**src/rtl/led_fader_if.sv**
```systemverilog
// Bundles the LED fader's pin-side signals.
//   led_i        : requested LED level (driven by master)
//   brightness_i : full-on duty ceiling (driven by master)
//   led_o        : registered PWM drive to the pin
//   duty_o       : current ramp duty
//   busy_o       : ramp has not yet reached its target
interface led_fader_if #(
  parameter int unsigned PwmWidth = 8
);
  logic                led_i;
  logic [PwmWidth-1:0] brightness_i;
  logic                led_o;
  logic [PwmWidth-1:0] duty_o;
  logic                busy_o;

  modport master (
    output led_i, brightness_i,
    input  led_o, duty_o, busy_o
  );

  modport slave (
    input  led_i, brightness_i,
    output led_o, duty_o, busy_o
  );
endinterface

```
**src/rtl/led_fader.sv**
```systemverilog
// LED output stage: linear brightness fade toward led_i ? brightness_i : 0,
// one duty step per prescaler tick, rendered by a PWM generator whose duty
// is only updated at period boundaries.
//   clk_i : clock
//   rst_i : synchronous active-high reset
//   bus   : led_fader_if slave (led_i, brightness_i in; led_o, duty_o, busy_o out)
module led_fader #(
  parameter int unsigned PwmWidth = 8,
  parameter int unsigned RampDiv  = 1000
) (
  input logic        clk_i,
  input logic        rst_i,
  led_fader_if.slave bus
);

  localparam int unsigned PrescWidth = (RampDiv > 1) ? $clog2(RampDiv) : 1;
  localparam logic [PwmWidth-1:0]   DutyMax   = '1;
  localparam logic [PrescWidth-1:0] PrescLast = PrescWidth'(RampDiv - 1);

  logic [PwmWidth-1:0]   pwm_cnt_q, pwm_cnt_d;
  logic [PrescWidth-1:0] presc_q, presc_d;
  logic [PwmWidth-1:0]   duty_q, duty_d;
  logic [PwmWidth-1:0]   duty_act_q, duty_act_d;
  logic                  led_q, led_d;
  logic [PwmWidth-1:0]   target_c;
  logic                  tick_c;
  logic                  wrap_c;

  // Next-state logic for counters, ramp, shadow duty and pin drive.
  always_comb begin
    target_c   = bus.led_i ? bus.brightness_i : '0;
    tick_c     = (presc_q == PrescLast);
    wrap_c     = (pwm_cnt_q == DutyMax);
    presc_d    = tick_c ? '0 : presc_q + PrescWidth'(1);
    pwm_cnt_d  = pwm_cnt_q + PwmWidth'(1);
    duty_d     = duty_q;
    if (tick_c) begin
      if (duty_q < target_c) begin
        duty_d = duty_q + PwmWidth'(1);
      end else if (duty_q > target_c) begin
        duty_d = duty_q - PwmWidth'(1);
      end
    end
    // Shadow takes the pre-tick duty on the wrap cycle, so a pulse is never cut.
    duty_act_d = wrap_c ? duty_q : duty_act_q;
    // All-ones duty is held solid high so full brightness has no dropout.
    led_d      = (duty_act_q == DutyMax) || (pwm_cnt_q < duty_act_q);
  end

  // State registers.
  always_ff @(posedge clk_i) begin
    if (rst_i) begin
      pwm_cnt_q  <= '0;
      presc_q    <= '0;
      duty_q     <= '0;
      duty_act_q <= '0;
      led_q      <= 1'b0;
    end else begin
      pwm_cnt_q  <= pwm_cnt_d;
      presc_q    <= presc_d;
      duty_q     <= duty_d;
      duty_act_q <= duty_act_d;
      led_q      <= led_d;
    end
  end

  assign bus.led_o  = led_q;
  assign bus.duty_o = duty_q;
  assign bus.busy_o = (duty_q != target_c);

endmodule

```
**src/flat_wrapper.sv**
```systemverilog
// flat-port wrapper written by rule: the top's interface ports become plain ports
module led_fader_flat 
#(
  parameter int unsigned PwmWidth = 8,
  parameter int unsigned RampDiv  = 1000
)
  (clk_i, rst_i, bus_led_i, bus_brightness_i, bus_led_o, bus_duty_o, bus_busy_o);
  led_fader_if #(.PwmWidth(PwmWidth)) bus_i ();
  input logic clk_i;
  input logic rst_i;
  input wire logic [$bits(bus_i.led_i)-1:0] bus_led_i;
  input wire logic [$bits(bus_i.brightness_i)-1:0] bus_brightness_i;
  output wire logic [$bits(bus_i.led_o)-1:0] bus_led_o;
  output wire logic [$bits(bus_i.duty_o)-1:0] bus_duty_o;
  output wire logic [$bits(bus_i.busy_o)-1:0] bus_busy_o;
  assign bus_i.led_i = bus_led_i;
  assign bus_i.brightness_i = bus_brightness_i;
  assign bus_led_o = bus_i.led_o;
  assign bus_duty_o = bus_i.duty_o;
  assign bus_busy_o = bus_i.busy_o;
  led_fader #(.PwmWidth(PwmWidth), .RampDiv(RampDiv)) u_core (.clk_i(clk_i), .rst_i(rst_i), .bus(bus_i));
endmodule
```
**config.mk**
```make
export PLATFORM = ihp-sg13g2
export DESIGN_NAME = led_fader_flat
export DESIGN_NICKNAME = d
export VERILOG_FILES = /design/src/rtl/led_fader_if.sv /design/src/rtl/led_fader.sv /design/src/flat_wrapper.sv
export SDC_FILE = /design/constraint.sdc
export NUM_CORES = 1
export LEC_CHECK = 0
export BUFFER_PORTS_ARGS = -buffer_cell sg13g2_buf_2
export CAP_MARGIN = 20
export CELL_PAD_IN_SITES_DETAIL_PLACEMENT = 0
export CELL_PAD_IN_SITES_GLOBAL_PLACEMENT = 2
export CORE_ASPECT_RATIO = 1.75
export CORE_MARGIN = 35
export CORE_UTILIZATION = 35
export DETAILED_ROUTE_END_ITERATION = 12
export PLACE_DENSITY = 0.74
export SYNTH_ARGS = -nofsm -noshare
export SYNTH_HDL_FRONTEND = slang
export SYNTH_SLANG_ARGS = --single-unit
```
**constraint.sdc**
```tcl
create_clock -name clk_i -period 3.6 [get_ports clk_i]
set_clock_uncertainty 0.05 [all_clocks]
set_input_delay 0.72 -clock clk_i [delete_from_list [all_inputs] [get_ports clk_i]]
set_output_delay 0.72 -clock clk_i [all_outputs]
set_load 0.1 [all_outputs]
```
==> After elaboration in Yosys (flattened, before gate mapping) <==
Cells that the tools add are included.
{ "word_totals": {"register_bits": 35, "inputBits": 11, "output_inout_bits": 10} }
{ "op_classes": {"n_addsub": 4, "n_lt_le_gt_ge": 3, "eq_ne": 4, "muxes": 3, "n_reduce_logical": 4} }
{ "ops": {"columns": ["operator", "count"], "rows": [
  ["8-bit two-way mux", 3],
  ["8-bit by 1-bit adder with 8-bit output, second input constant", 2],
  ["8-bit == test, second input constant", 2],
  ["8-bit less-than comparator", 2],
  ["10-bit by 1-bit adder with 10-bit output, second input constant", 1],
  ["10-bit == test, second input constant", 1],
  ["8-bit greater-than comparator", 1],
  ["8-bit inequality test", 1],
  ["8-bit by 1-bit subtractor with 8-bit output, second input constant", 1],
  ["2-bit AND reduction", 1],
  ["2-bit nonzero test", 1],
  ["2-bit OR reduction", 1],
  ["1-bit logical OR", 1]
]} }

==> Depth between registers and ports, before layout <==
Gate-level depths: netlist of the first run.
{ "logic_depth": {"word_depth": 4, "ltp_mapped": 9, "depth_no_buf": 7} }

==> Worst setup path after synthesis of the first run <==
Ideal clock, no wire load.
{ "synth_timing": {"path_type": "input-to-output", "startpoint": "in bus_led_i", "endpoint": "out bus_busy_o", "arrival_time_ns": 1.426, "required_ns": 2.830, "slack_ns": 1.404, "cell_stages": 6, "path_buffers": 2, "cell_sequence": "buf_8 > nand2_1 > xnor2_1 > a21oi_1 > nand4_1 > buf_4"} }
{ "synth_between": {"elab_chain_len": 2} }
{ "synth_rtl": {"columns": ["item", "line_no", "rtl"], "rows": [
  ["start, declared", "flat_wrapper.sv:11", "input wire logic [$bits(bus_i.led_i)-1:0] bus_led_i;"],
  ["8-bit two-way mux", "led_fader.sv:31", "target_c = bus.led_i ? bus.brightness_i : '0;"],
  ["8-bit inequality test", "led_fader.sv:69", "assign bus.busy_o = (duty_q != target_c);"],
  ["end, declared", "flat_wrapper.sv:15", "output wire logic [$bits(bus_i.busy_o)-1:0] bus_busy_o;"]
]} }
Every way passes these cells.

==> Worst setup path in the final report of the first run <==
Same ends and word-level chain as after synthesis.

==> results of run 1 <==
==> power by group through the flow <==
| stage | Sequential, W | Clock, W | Combinational [W] |
|---|---|---|---|
| 3_3_place_gp | 0.000541 | 0 | 0.0000393 |
| 4_1_cts | 0.000537 | 0.000306 | 0.0000397 |
| 2_1_floorplan | 0.000540 | 0 | 0.0000304 |
| 6_report | 0.000537 | 0.000297 | 0.0000398 |
| 3_5_place_dp | 0.000541 | 0 | 0.0000396 |
| 5_1_grt | 0.000537 | 0.000322 | 0.0000448 |
==> cell usage after synthesis (all sizes together) <==
cell    count  area share, %
nor2b      26            5.9
nand2      17            3.0
o21ai      12            2.7
nand3b      2           0.62
mux2       18            8.0
nand4       8            2.1
nand2b      7            1.6
a21oi      10            2.4
a22oi       4            1.1
and3        6            1.9
inv        14            1.9
dfrbpq     35             42
a221oi      5            1.8
xnor2      13            4.6
nor2       37            6.6
nor4        3            1.1
buf        14            4.7
and2        6            1.3
nor3        2           0.44
and4        1           0.35
tiehi       1           0.18
xor2        7            2.5
nand3      13            2.9
or2         3           0.67
==> sequential cells by signal, indices dropped and copies added, names as in the netlist <==
name               flops
u_core.presc_q        10
u_core.bus.duty_o      8
u_core.duty_act_q      8
u_core.pwm_cnt_q       8
u_core.bus.led_o       1
==> through the flow <==
stage	std cells	util, %	cell area, sq um	hold WS [ns]	setup slack, ns
6_report	334	41.0	4680	0.243	1.21
5_1_grt	334	41.0	4680	0.276	1.10
4_1_cts	334	41.0	4680	0.242	1.21
3_5_place_dp	320	38.9	4440	0.233	1.22
3_3_place_gp	320	38.9	4440	0.234	1.23
2_1_floorplan	298	-	4340	0.219	1.40
==> worst max-delay path, stage by stage <==
cell     delay (ns)
buf_2          0.08
buf_1          0.15
and3_1         0.15
o21ai_1        0.07
a21oi_1        0.10
nand4_1        0.13
buf_2          0.23
==> worst min-delay path by stage <==
stage | startpoint | end | slack, ns | cells past startpoint
finish | u_core.presc_q[0] | u_core.presc_q[0] | 0.24 | 1
global route | u_core.presc_q[0] | u_core.presc_q[0] | 0.28 | 1
CTS | u_core.presc_q[0] | u_core.presc_q[0] | 0.24 | 1
detailed placement | u_core.presc_q[0] | u_core.presc_q[0] | 0.23 | 1
global placement | u_core.presc_q[0] | u_core.presc_q[0] | 0.23 | 1
floorplan | u_core.presc_q[0] | u_core.presc_q[0] | 0.22 | 1
==> cells by family (layout without fill, tap and decap cells) <==
logic type | count (synthesis) | after routing
AND/OR/NAND/NOR | 131 | 131
flip-flops | 35 | 35
AO/OA/AOI/OAI | 31 | 31
buffers and inverters | 28 | 64
XOR/XNOR | 20 | 20
multiplexers | 18 | 18
other | 1 | 35
==> layer usage <==
metal | track usage (%) | up-vias | wire, um
Metal5 | 0 | - | 0
Metal1 | - | 1021 | -
Metal2 | 9.08 | 751 | 4570
Metal4 | 0 | 0 | 20
Metal3 | 4.32 | 10 | 2740
==> final cells by class <==
class,instances,share of cell area [%]
tie,35,5.42
clock inverter,5,0.581
sequential,35,36.6
timing repair buffer,36,6.35
inverter,14,1.63
multi-input combinational,200,44.9
clock buffer,9,4.53
==> results.sh, run 1 <==
export IMPL_power_w=0.000874
export IMPL_yosysSeqAreaShare_pct=41.9
export IMPL_swShare_pct=15.8
export IMPL_cp_max_fo=7
export IMPL_die_height_um=213
export IMPL_power_frac_comb_pct=4.6
export IMPL_nets=342
export IMPL_wl_um=7320
export IMPL_htree_levels=3
export IMPL_fin_crit_ns=2.39
export IMPL_grt_overflow_total=0
export IMPL_tns_ns=0
export IMPL_grt_pass1_wl_um=11500
export IMPL_taps=0
export IMPL_ios=21
export IMPL_chipWidth_um=152
export IMPL_cp_startpoint="bus_led_i"
export IMPL_core_rowCount=37
export IMPL_synth_compound_area_share_pct=7.85
export IMPL_hold_viol_final=0
export IMPL_rsz0062_at_grt="no"
export IMPL_cts_buffer_depth=2
export IMPL_synthSimpleGateAreaFrac_pct=28.4
export IMPL_antenna_found_initial=0
export IMPL_drv_fanout=0
export IMPL_wl_per_cell_um=21.9
export IMPL_areaGrowthSynthToFinish_pct=14.5
export IMPL_synth_comb_area_leader="simple AND/OR/NAND/NOR gates"
export IMPL_worstMarginPinSlew_ns=0.485
export IMPL_final_common_cell="nor2_1"
export IMPL_drtAntennaViolNets=0
export IMPL_seq_area_sq_mm=0.00171
export IMPL_clkPwrFrac_pct=34.0
export IMPL_nFillCells=743
export IMPL_final_setup_viol_count=0
export IMPL_io_buffers=20
export IMPL_worstSkewPairLatency_ns=0.17
export IMPL_initial_core_util_pct=35.8
export IMPL_synth_xor_area_share_pct=7.10
export IMPL_diodes=0
export IMPL_critPathCaptureType="output pin"
export IMPL_drive_above_1_share_pct=10.2
export IMPL_worstSetupPathType="in2out"
export IMPL_grt_pass1_vias=1805
export IMPL_via_per_inst=5.34
export IMPL_ir_worst_vdd_uv=3010
export IMPL_worstHoldPathType="reg2reg"
export IMPL_p_sw_w=0.000138
export IMPL_power_density_mw_per_mm2=187
export IMPL_die_area_sq_mm=0.0323
export IMPL_crit_required_ns=2.83
export IMPL_cts_resized=0
export IMPL_worstRegToRegCells=7
export IMPL_p_seq_share_pct=61.4
export IMPL_root_buffer="buf_8"
export IMPL_dp_hpwl_um=5850
export IMPL_grt_max_degree=9
export IMPL_numClockSinks=35
export IMPL_drv_cap=0
export IMPL_cts_tree="done"
export IMPL_r2r_start="u_core.presc_q[0]"
export IMPL_leakagePower_nw=434
export IMPL_fin_crit_sh_pct=66.3
export IMPL_synth_mux_area_share_pct=7.99
export IMPL_r2r_end="u_core.bus.duty_o[1]"
export IMPL_syn_inst=264
export IMPL_final_cell_mix="37 x nor2_1, 35 x dfrbpq_1, 35 x tiehi, 24 x nor2b_1, 20 x buf_2"
export IMPL_clkTransAtPathRegs_ns=0.03
export IMPL_remaining_drc_errors=0
export IMPL_cts_hold_fix_buffers=0
export IMPL_synth_warnings=1
export IMPL_start_kind="input pin"
export IMPL_internal_power_w=0.000735
export IMPL_relSlewSlack_pct=80.7
export IMPL_rrSetupSlack_ns=1.88
export IMPL_drtIter0Drc=77
export IMPL_crit_end="bus_busy_o"
export IMPL_slew_violations=0
export IMPL_numCtsBuffers=9
export IMPL_synth_seq_cells=35
export IMPL_multiInputGateArea_sq_mm=0.00210
export IMPL_synth_area_sq_mm=0.00409
export IMPL_outcome="finished clean"
export IMPL_place_gp_congestion=0.491
export IMPL_synth_cell_type_count=31
export IMPL_globalRouteTotalUtil_pct=3.21
export IMPL_avgSynthCellArea_sq_um=15.5
export IMPL_dr_pass1_iters=4
export IMPL_num_vias=1782
export IMPL_fmax_mhz=419
export IMPL_core_area_sq_mm=0.0114
export IMPL_cp_arrival_ns=1.62
export IMPL_post_cts_setup_buffer_count=0
Note: power is estimated with default switching activity, not from simulation.
==> inputs of run 2 (changes only) <==
clock period = 2.5 ns   (was 3.6 ns; I/O delays follow)
==> run 2 against run 1 <==
Non-clock buffer count is the same. Die area unchanged. Sequential power grew 44%. Via count up 1.1%. Sequential cell count did not move. Routed wire length up 0.55%. Largest cell class unchanged. Sequential share of layout area hardly changed. Clock-buffer cell count unchanged. Global-route usage barely moved. Cell count did not move.
==> results.sh, run 2 (synthesized netlist as in run 1, its figures left out) <==
export IMPL_hold_viol_final=0
export IMPL_initial_core_util_pct=35.8
export IMPL_diodes=0
export IMPL_worstMarginPinSlew_ns=0.510
export IMPL_antenna_found_initial=0
export IMPL_r2r_start="u_core.presc_q[0]"
export IMPL_wl_per_cell_um=22.0
export IMPL_ios=21
export IMPL_multiInputGateArea_sq_mm=0.00210
export IMPL_cts_buffer_depth=2
export IMPL_chipWidth_um=152
export IMPL_areaGrowthSynthToFinish_pct=14.6
export IMPL_fmax_mhz=504
export IMPL_slew_violations=0
export IMPL_critPathCaptureType="output pin"
export IMPL_cp_max_fo=7
export IMPL_final_setup_viol_count=0
export IMPL_die_height_um=213
export IMPL_cts_resized=0
export IMPL_nets=342
export IMPL_worstHoldStart="u_core.presc_q[0]"
export IMPL_tns_ns=0
export IMPL_taps=0
export IMPL_grt_use_metal2_pct=9.10
export IMPL_numCtsBuffers=9
export IMPL_drive_above_1_share_pct=10.5
export IMPL_cts_hold_fix_buffers=0
export IMPL_post_cts_setup_buffer_count=0
export IMPL_r2r_end="u_core.bus.duty_o[7]"
export IMPL_worstSkewPairLatency_ns=0.17
export IMPL_crit_required_ns=1.95
export IMPL_final_common_cell="nor2_1"
export IMPL_remaining_drc_errors=0
export IMPL_seq_area_sq_mm=0.00171
export IMPL_clkTransAtPathRegs_ns=0.03
export IMPL_globalRouteTotalUtil_pct=3.25
export IMPL_hold_end="u_core.presc_q[0]"
export IMPL_grt_max_degree=9
export IMPL_die_area_sq_mm=0.0323
export IMPL_cts_tree="done"
export IMPL_largest_register_ffs=10
export IMPL_numClockSinks=35
export IMPL_core_area_sq_mm=0.0114
export IMPL_fin_ws_ns=0.515
export IMPL_drtAntennaViolNets=0
export IMPL_max_flop_register="u_core.presc_q"
export IMPL_drtIter0Drc=66
export IMPL_grtUsagemetal4_pct=0
export IMPL_hold_path_depth=1
export IMPL_post_dp_cell_area_sq_mm=0.00445
export IMPL_place_gp_congestion=0.490
export IMPL_dp_hpwl_um=6020
export IMPL_core_rowCount=37
export IMPL_postLayoutCellArea_sq_mm=0.00468
export IMPL_pre_cts_ws_ns=0.501
export IMPL_use_metal3_pct=4.45
export IMPL_num_vias=1802
export IMPL_relSlewSlack_pct=79.7
export IMPL_ir_worst_vdd_uv=1240
export IMPL_drv_cap=0
export IMPL_dr_pass1_iters=4
export IMPL_via_per_inst=5.40
export IMPL_io_buffers=20
export IMPL_rrSetupSlack_ns=0.73
export IMPL_htree_levels=3
export IMPL_worstHoldPathType="reg2reg"
export IMPL_worstSetupPathType="in2out"
export IMPL_nFillCells=745
export IMPL_fin_crit_ns=1.99
export IMPL_final_cell_mix="37 x nor2_1, 35 x dfrbpq_1, 35 x tiehi, 24 x nor2b_1, 21 x buf_2"
export IMPL_fin_crit_sh_pct=79.4
export IMPL_root_buffer="buf_8"
export IMPL_cp_arrival_ns=1.44
export IMPL_drv_fanout=0
export IMPL_grt_pass1_wl_um=11800
export IMPL_outcome="finished clean"
export IMPL_grt_overflow_total=0
export IMPL_start_kind="input pin"
export IMPL_top_usage_layer="Metal2"
export IMPL_rsz0062_at_grt="no"
export IMPL_wl_um=7360
export IMPL_worstRegToRegCells=8
export IMPL_leakagePower_nw=435
export IMPL_power_density_mw_per_mm2=269
export IMPL_grt_pass1_vias=1813
[run 2: cell count changes in the layout (fill, tap and decap cells not counted)]
cell and change:
buf_1 -1, buf_2 +1
[run 2: layer usage]
layer	up-vias	routed length, um
Metal1	1020	-
Metal2	772	4500
Metal3	10	2760
Metal4	0	109
Metal5	-	0
[run 2: layout make-up]
cell class,instances,area share (%)
Clock buffer,9,4.53
Clock inverter,5,0.581
Inverter,14,1.63
Multi-Input combinational cell,200,44.8
Sequential cell,35,36.6
Tie cell,35,5.42
Timing Repair Buffer,36,6.39
[run 2: stage by stage]
stage / std cells / hold WS, ns / power, W / utilization, %
2_1_floorplan: 298 / 0.219 / 0.000822 / -
3_3_place_gp: 320 / 0.246 / 0.000836 / 39.0
3_5_place_dp: 320 / 0.241 / 0.000837 / 39.0
4_1_cts: 334 / 0.249 / 0.00127 / 41.0
5_1_grt: 334 / 0.276 / 0.00130 / 41.0
6_report: 334 / 0.244 / 0.00126 / 41.0
[run 2: where the power goes]
group	switching, W	internal [W]
sequential	0.00000508	0.000768
clock	0.000158	0.000270
combinational	0.0000363	0.0000217
total	0.000199	0.00106
[run 2: how the worst max path moves through the flow]
stage / start / cells after the start / slack, ns / to
after global placement: bus_brightness_i[6] / 8 / 0.56 / u_core.bus.duty_o[6]
after floorplan: u_core.bus.duty_o[6] / 6 / 0.60 / bus_busy_o
final: bus_led_i / 7 / 0.51 / bus_busy_o
after CTS: bus_led_i / 7 / 0.52 / bus_busy_o
after global routing: bus_led_i / 7 / 0.41 / bus_busy_o
after detailed placement: bus_led_i / 11 / 0.50 / u_core.bus.duty_o[3]
[run 2: critical path, cell delays in order]
cell     delay, ns
buf_2         0.07
buf_1         0.16
and3_1        0.16
o21ai_1       0.07
a21oi_1       0.10
nand4_1       0.15
buf_2         0.24
==> inputs of run 3 (changes only) <==
PLACE_DENSITY = 0.77   (was 0.74)
clock period = 1.8 ns   (was 2.5 ns; I/O delays follow)
==> run 3 against run 2 <==
Sequential share of layout area down 0.28 points. Sequential cell count unchanged. Worst hold slack better by 0.0057 ns. Cell count up 1.8%. Core utilization up 0.49 points. Setup slack worse by 0.33 ns. Register-to-register slack worse by 0.51 ns. Design area up 1.2%. Power up 40%. Clock-buffer cell count up 2. Critical path depth down 1.
==> results.sh, run 3 (synthesized netlist as in run 1, its figures left out) <==
export IMPL_drv_cap=0
export IMPL_r2r_start="u_core.pwm_cnt_q[0]"
export IMPL_drive_above_1_share_pct=12.4
export IMPL_htree_levels=3
export IMPL_clkTransAtPathRegs_ns=0.03
export IMPL_outcome="finished clean"
export IMPL_taps=0
export IMPL_drtAntennaViolNets=0
export IMPL_nFillCells=744
export IMPL_ir_worst_vdd_uv=5900
export IMPL_core_rowCount=37
export IMPL_drtIter0Drc=74
export IMPL_die_area_sq_mm=0.0323
export IMPL_via_per_inst=5.31
export IMPL_tns_ns=0
export IMPL_grt_pass1_wl_um=11900
export IMPL_wl_um=7640
export IMPL_grt_pass1_vias=1814
export IMPL_globalRouteTotalUtil_pct=3.29
export IMPL_ios=21
export IMPL_worstMarginPinSlew_ns=0.261
export IMPL_worstHoldStart="u_core.presc_q[0]"
export IMPL_remaining_drc_errors=0
export IMPL_core_area_sq_mm=0.0114
export IMPL_max_flop_register="u_core.presc_q"
export IMPL_clkPwrFrac_pct=34.5
export IMPL_grt_overflow_total=0
export IMPL_largest_register_ffs=10
export IMPL_numCtsBuffers=9
export IMPL_power_density_mw_per_mm2=373
export IMPL_root_buffer="buf_8"
export IMPL_final_setup_viol_count=0
export IMPL_hold_viol_final=0
export IMPL_leakagePower_nw=429
export IMPL_start_kind="input pin"
export IMPL_internal_power_w=0.00149
export IMPL_initial_core_util_pct=35.8
export IMPL_cts_buffer_depth=2
export IMPL_antenna_found_initial=0
export IMPL_final_common_cell="nor2_1"
export IMPL_cp_max_fo=8
export IMPL_slew_violations=0
export IMPL_crit_required_ns=1.39
export IMPL_areaGrowthSynthToFinish_pct=15.9
export IMPL_cts_hold_fix_buffers=0
export IMPL_place_gp_congestion=0.496
export IMPL_diodes=0
export IMPL_dp_hpwl_um=6100
export IMPL_num_vias=1804
export IMPL_post_cts_setup_buffer_count=0
export IMPL_fin_crit_ns=1.62
export IMPL_grt_max_degree=9
export IMPL_cts_resized=0
export IMPL_numClockSinks=35
export IMPL_power_frac_comb_pct=4.7
export IMPL_cp_arrival_ns=1.21
export IMPL_hold_ws_ns=0.250
export IMPL_worstSkewPairLatency_ns=0.17
export IMPL_cp_startpoint="bus_led_i"
export IMPL_drv_fanout=0
export IMPL_rsz0062_at_grt="no"
export IMPL_relSlewSlack_pct=89.6
export IMPL_fin_crit_sh_pct=89.8
export IMPL_final_cell_mix="37 x nor2_1, 35 x tiehi, 31 x dfrbpq_1, 24 x nor2b_1, 24 x buf_2"
export IMPL_worstHoldPathType="reg2reg"
export IMPL_fmax_mhz=619
export IMPL_dr_pass1_iters=4
export IMPL_p_seq_share_pct=60.8
export IMPL_io_buffers=20
export IMPL_chipWidth_um=152
export IMPL_swShare_pct=15.9
export IMPL_cts_tree="done"
export IMPL_p_sw_w=0.000281
export IMPL_worstSetupPathType="in2out"
export IMPL_wl_per_cell_um=22.5
export IMPL_nets=346
export IMPL_critPathCaptureType="output pin"
export IMPL_die_height_um=213
==> run 3: cell count changes in the layout (fill, tap and decap cells not counted), sizes merged <==
| cell | delta |
|---|---|
| buf | +6 |
==> run 3: worst paths after layout <==
check / depth (start not counted) / slack, ns / endpoint
setup / recovery: 6 / 0.18 / bus_busy_o
hold / removal: 1 / 0.25 / u_core.presc_q[0]
setup reg to reg: 8 / 0.22 / u_core.duty_act_q[4]
hold reg to reg: 1 / 0.25 / u_core.presc_q[0]
==> run 3: worst max-delay path, stage by stage <==
cell and delay (ns):
buf_2 0.10, buf_1 0.12, nand2_1 0.06, a221oi_1 0.17, nand4_1 0.17, buf_2 0.23
==> run 3: power groups by stage <==
stage,combinational [W],sequential (W),clock [W]
6_report,0.0000826,0.00107,0.000610
2_1_floorplan,0.0000607,0.00108,0
4_1_cts,0.0000818,0.00107,0.000628
5_1_grt,0.0000932,0.00107,0.000662
3_3_place_gp,0.0000808,0.00108,0
3_5_place_dp,0.0000812,0.00108,0
==> run 3: layout make-up <==
type                    count  area [sq um]  share of cell area (%)
clock buffers              11           227                    4.78
repair buffers             40           334                    7.04
inverters                  14          76.2                    1.61
clock inverters             5          27.2                   0.574
multi-input cells         200          2100                    44.3
tie cells                  35           254                    5.36
flip-flops and latches     35          1720                    36.3
==> run 3: routing by layer <==
| layer | GRT usage [%] | up-vias | wire (um) |
|---|---|---|---|
| Metal5 | 0 | - | 0 |
| Metal4 | 0.193 | 0 | 244 |
| Metal2 | 9.44 | 754 | 4710 |
| Metal3 | 4.19 | 25 | 2690 |
| Metal1 | - | 1025 | - |
==> run 3: metrics by stage <==
step           setup WS (ns)  area (sq um)  cells  utilization (%)  total power (W)
2_1_floorplan         0.0574          4340    298                -          0.00114
3_3_place_gp          0.0850          4490    324             39.3          0.00116
3_5_place_dp          0.0733          4490    324             39.3          0.00116
4_1_cts                0.174          4740    340             41.5          0.00178
5_1_grt               0.0566          4740    340             41.5          0.00183
6_report               0.183          4740    340             41.5          0.00177
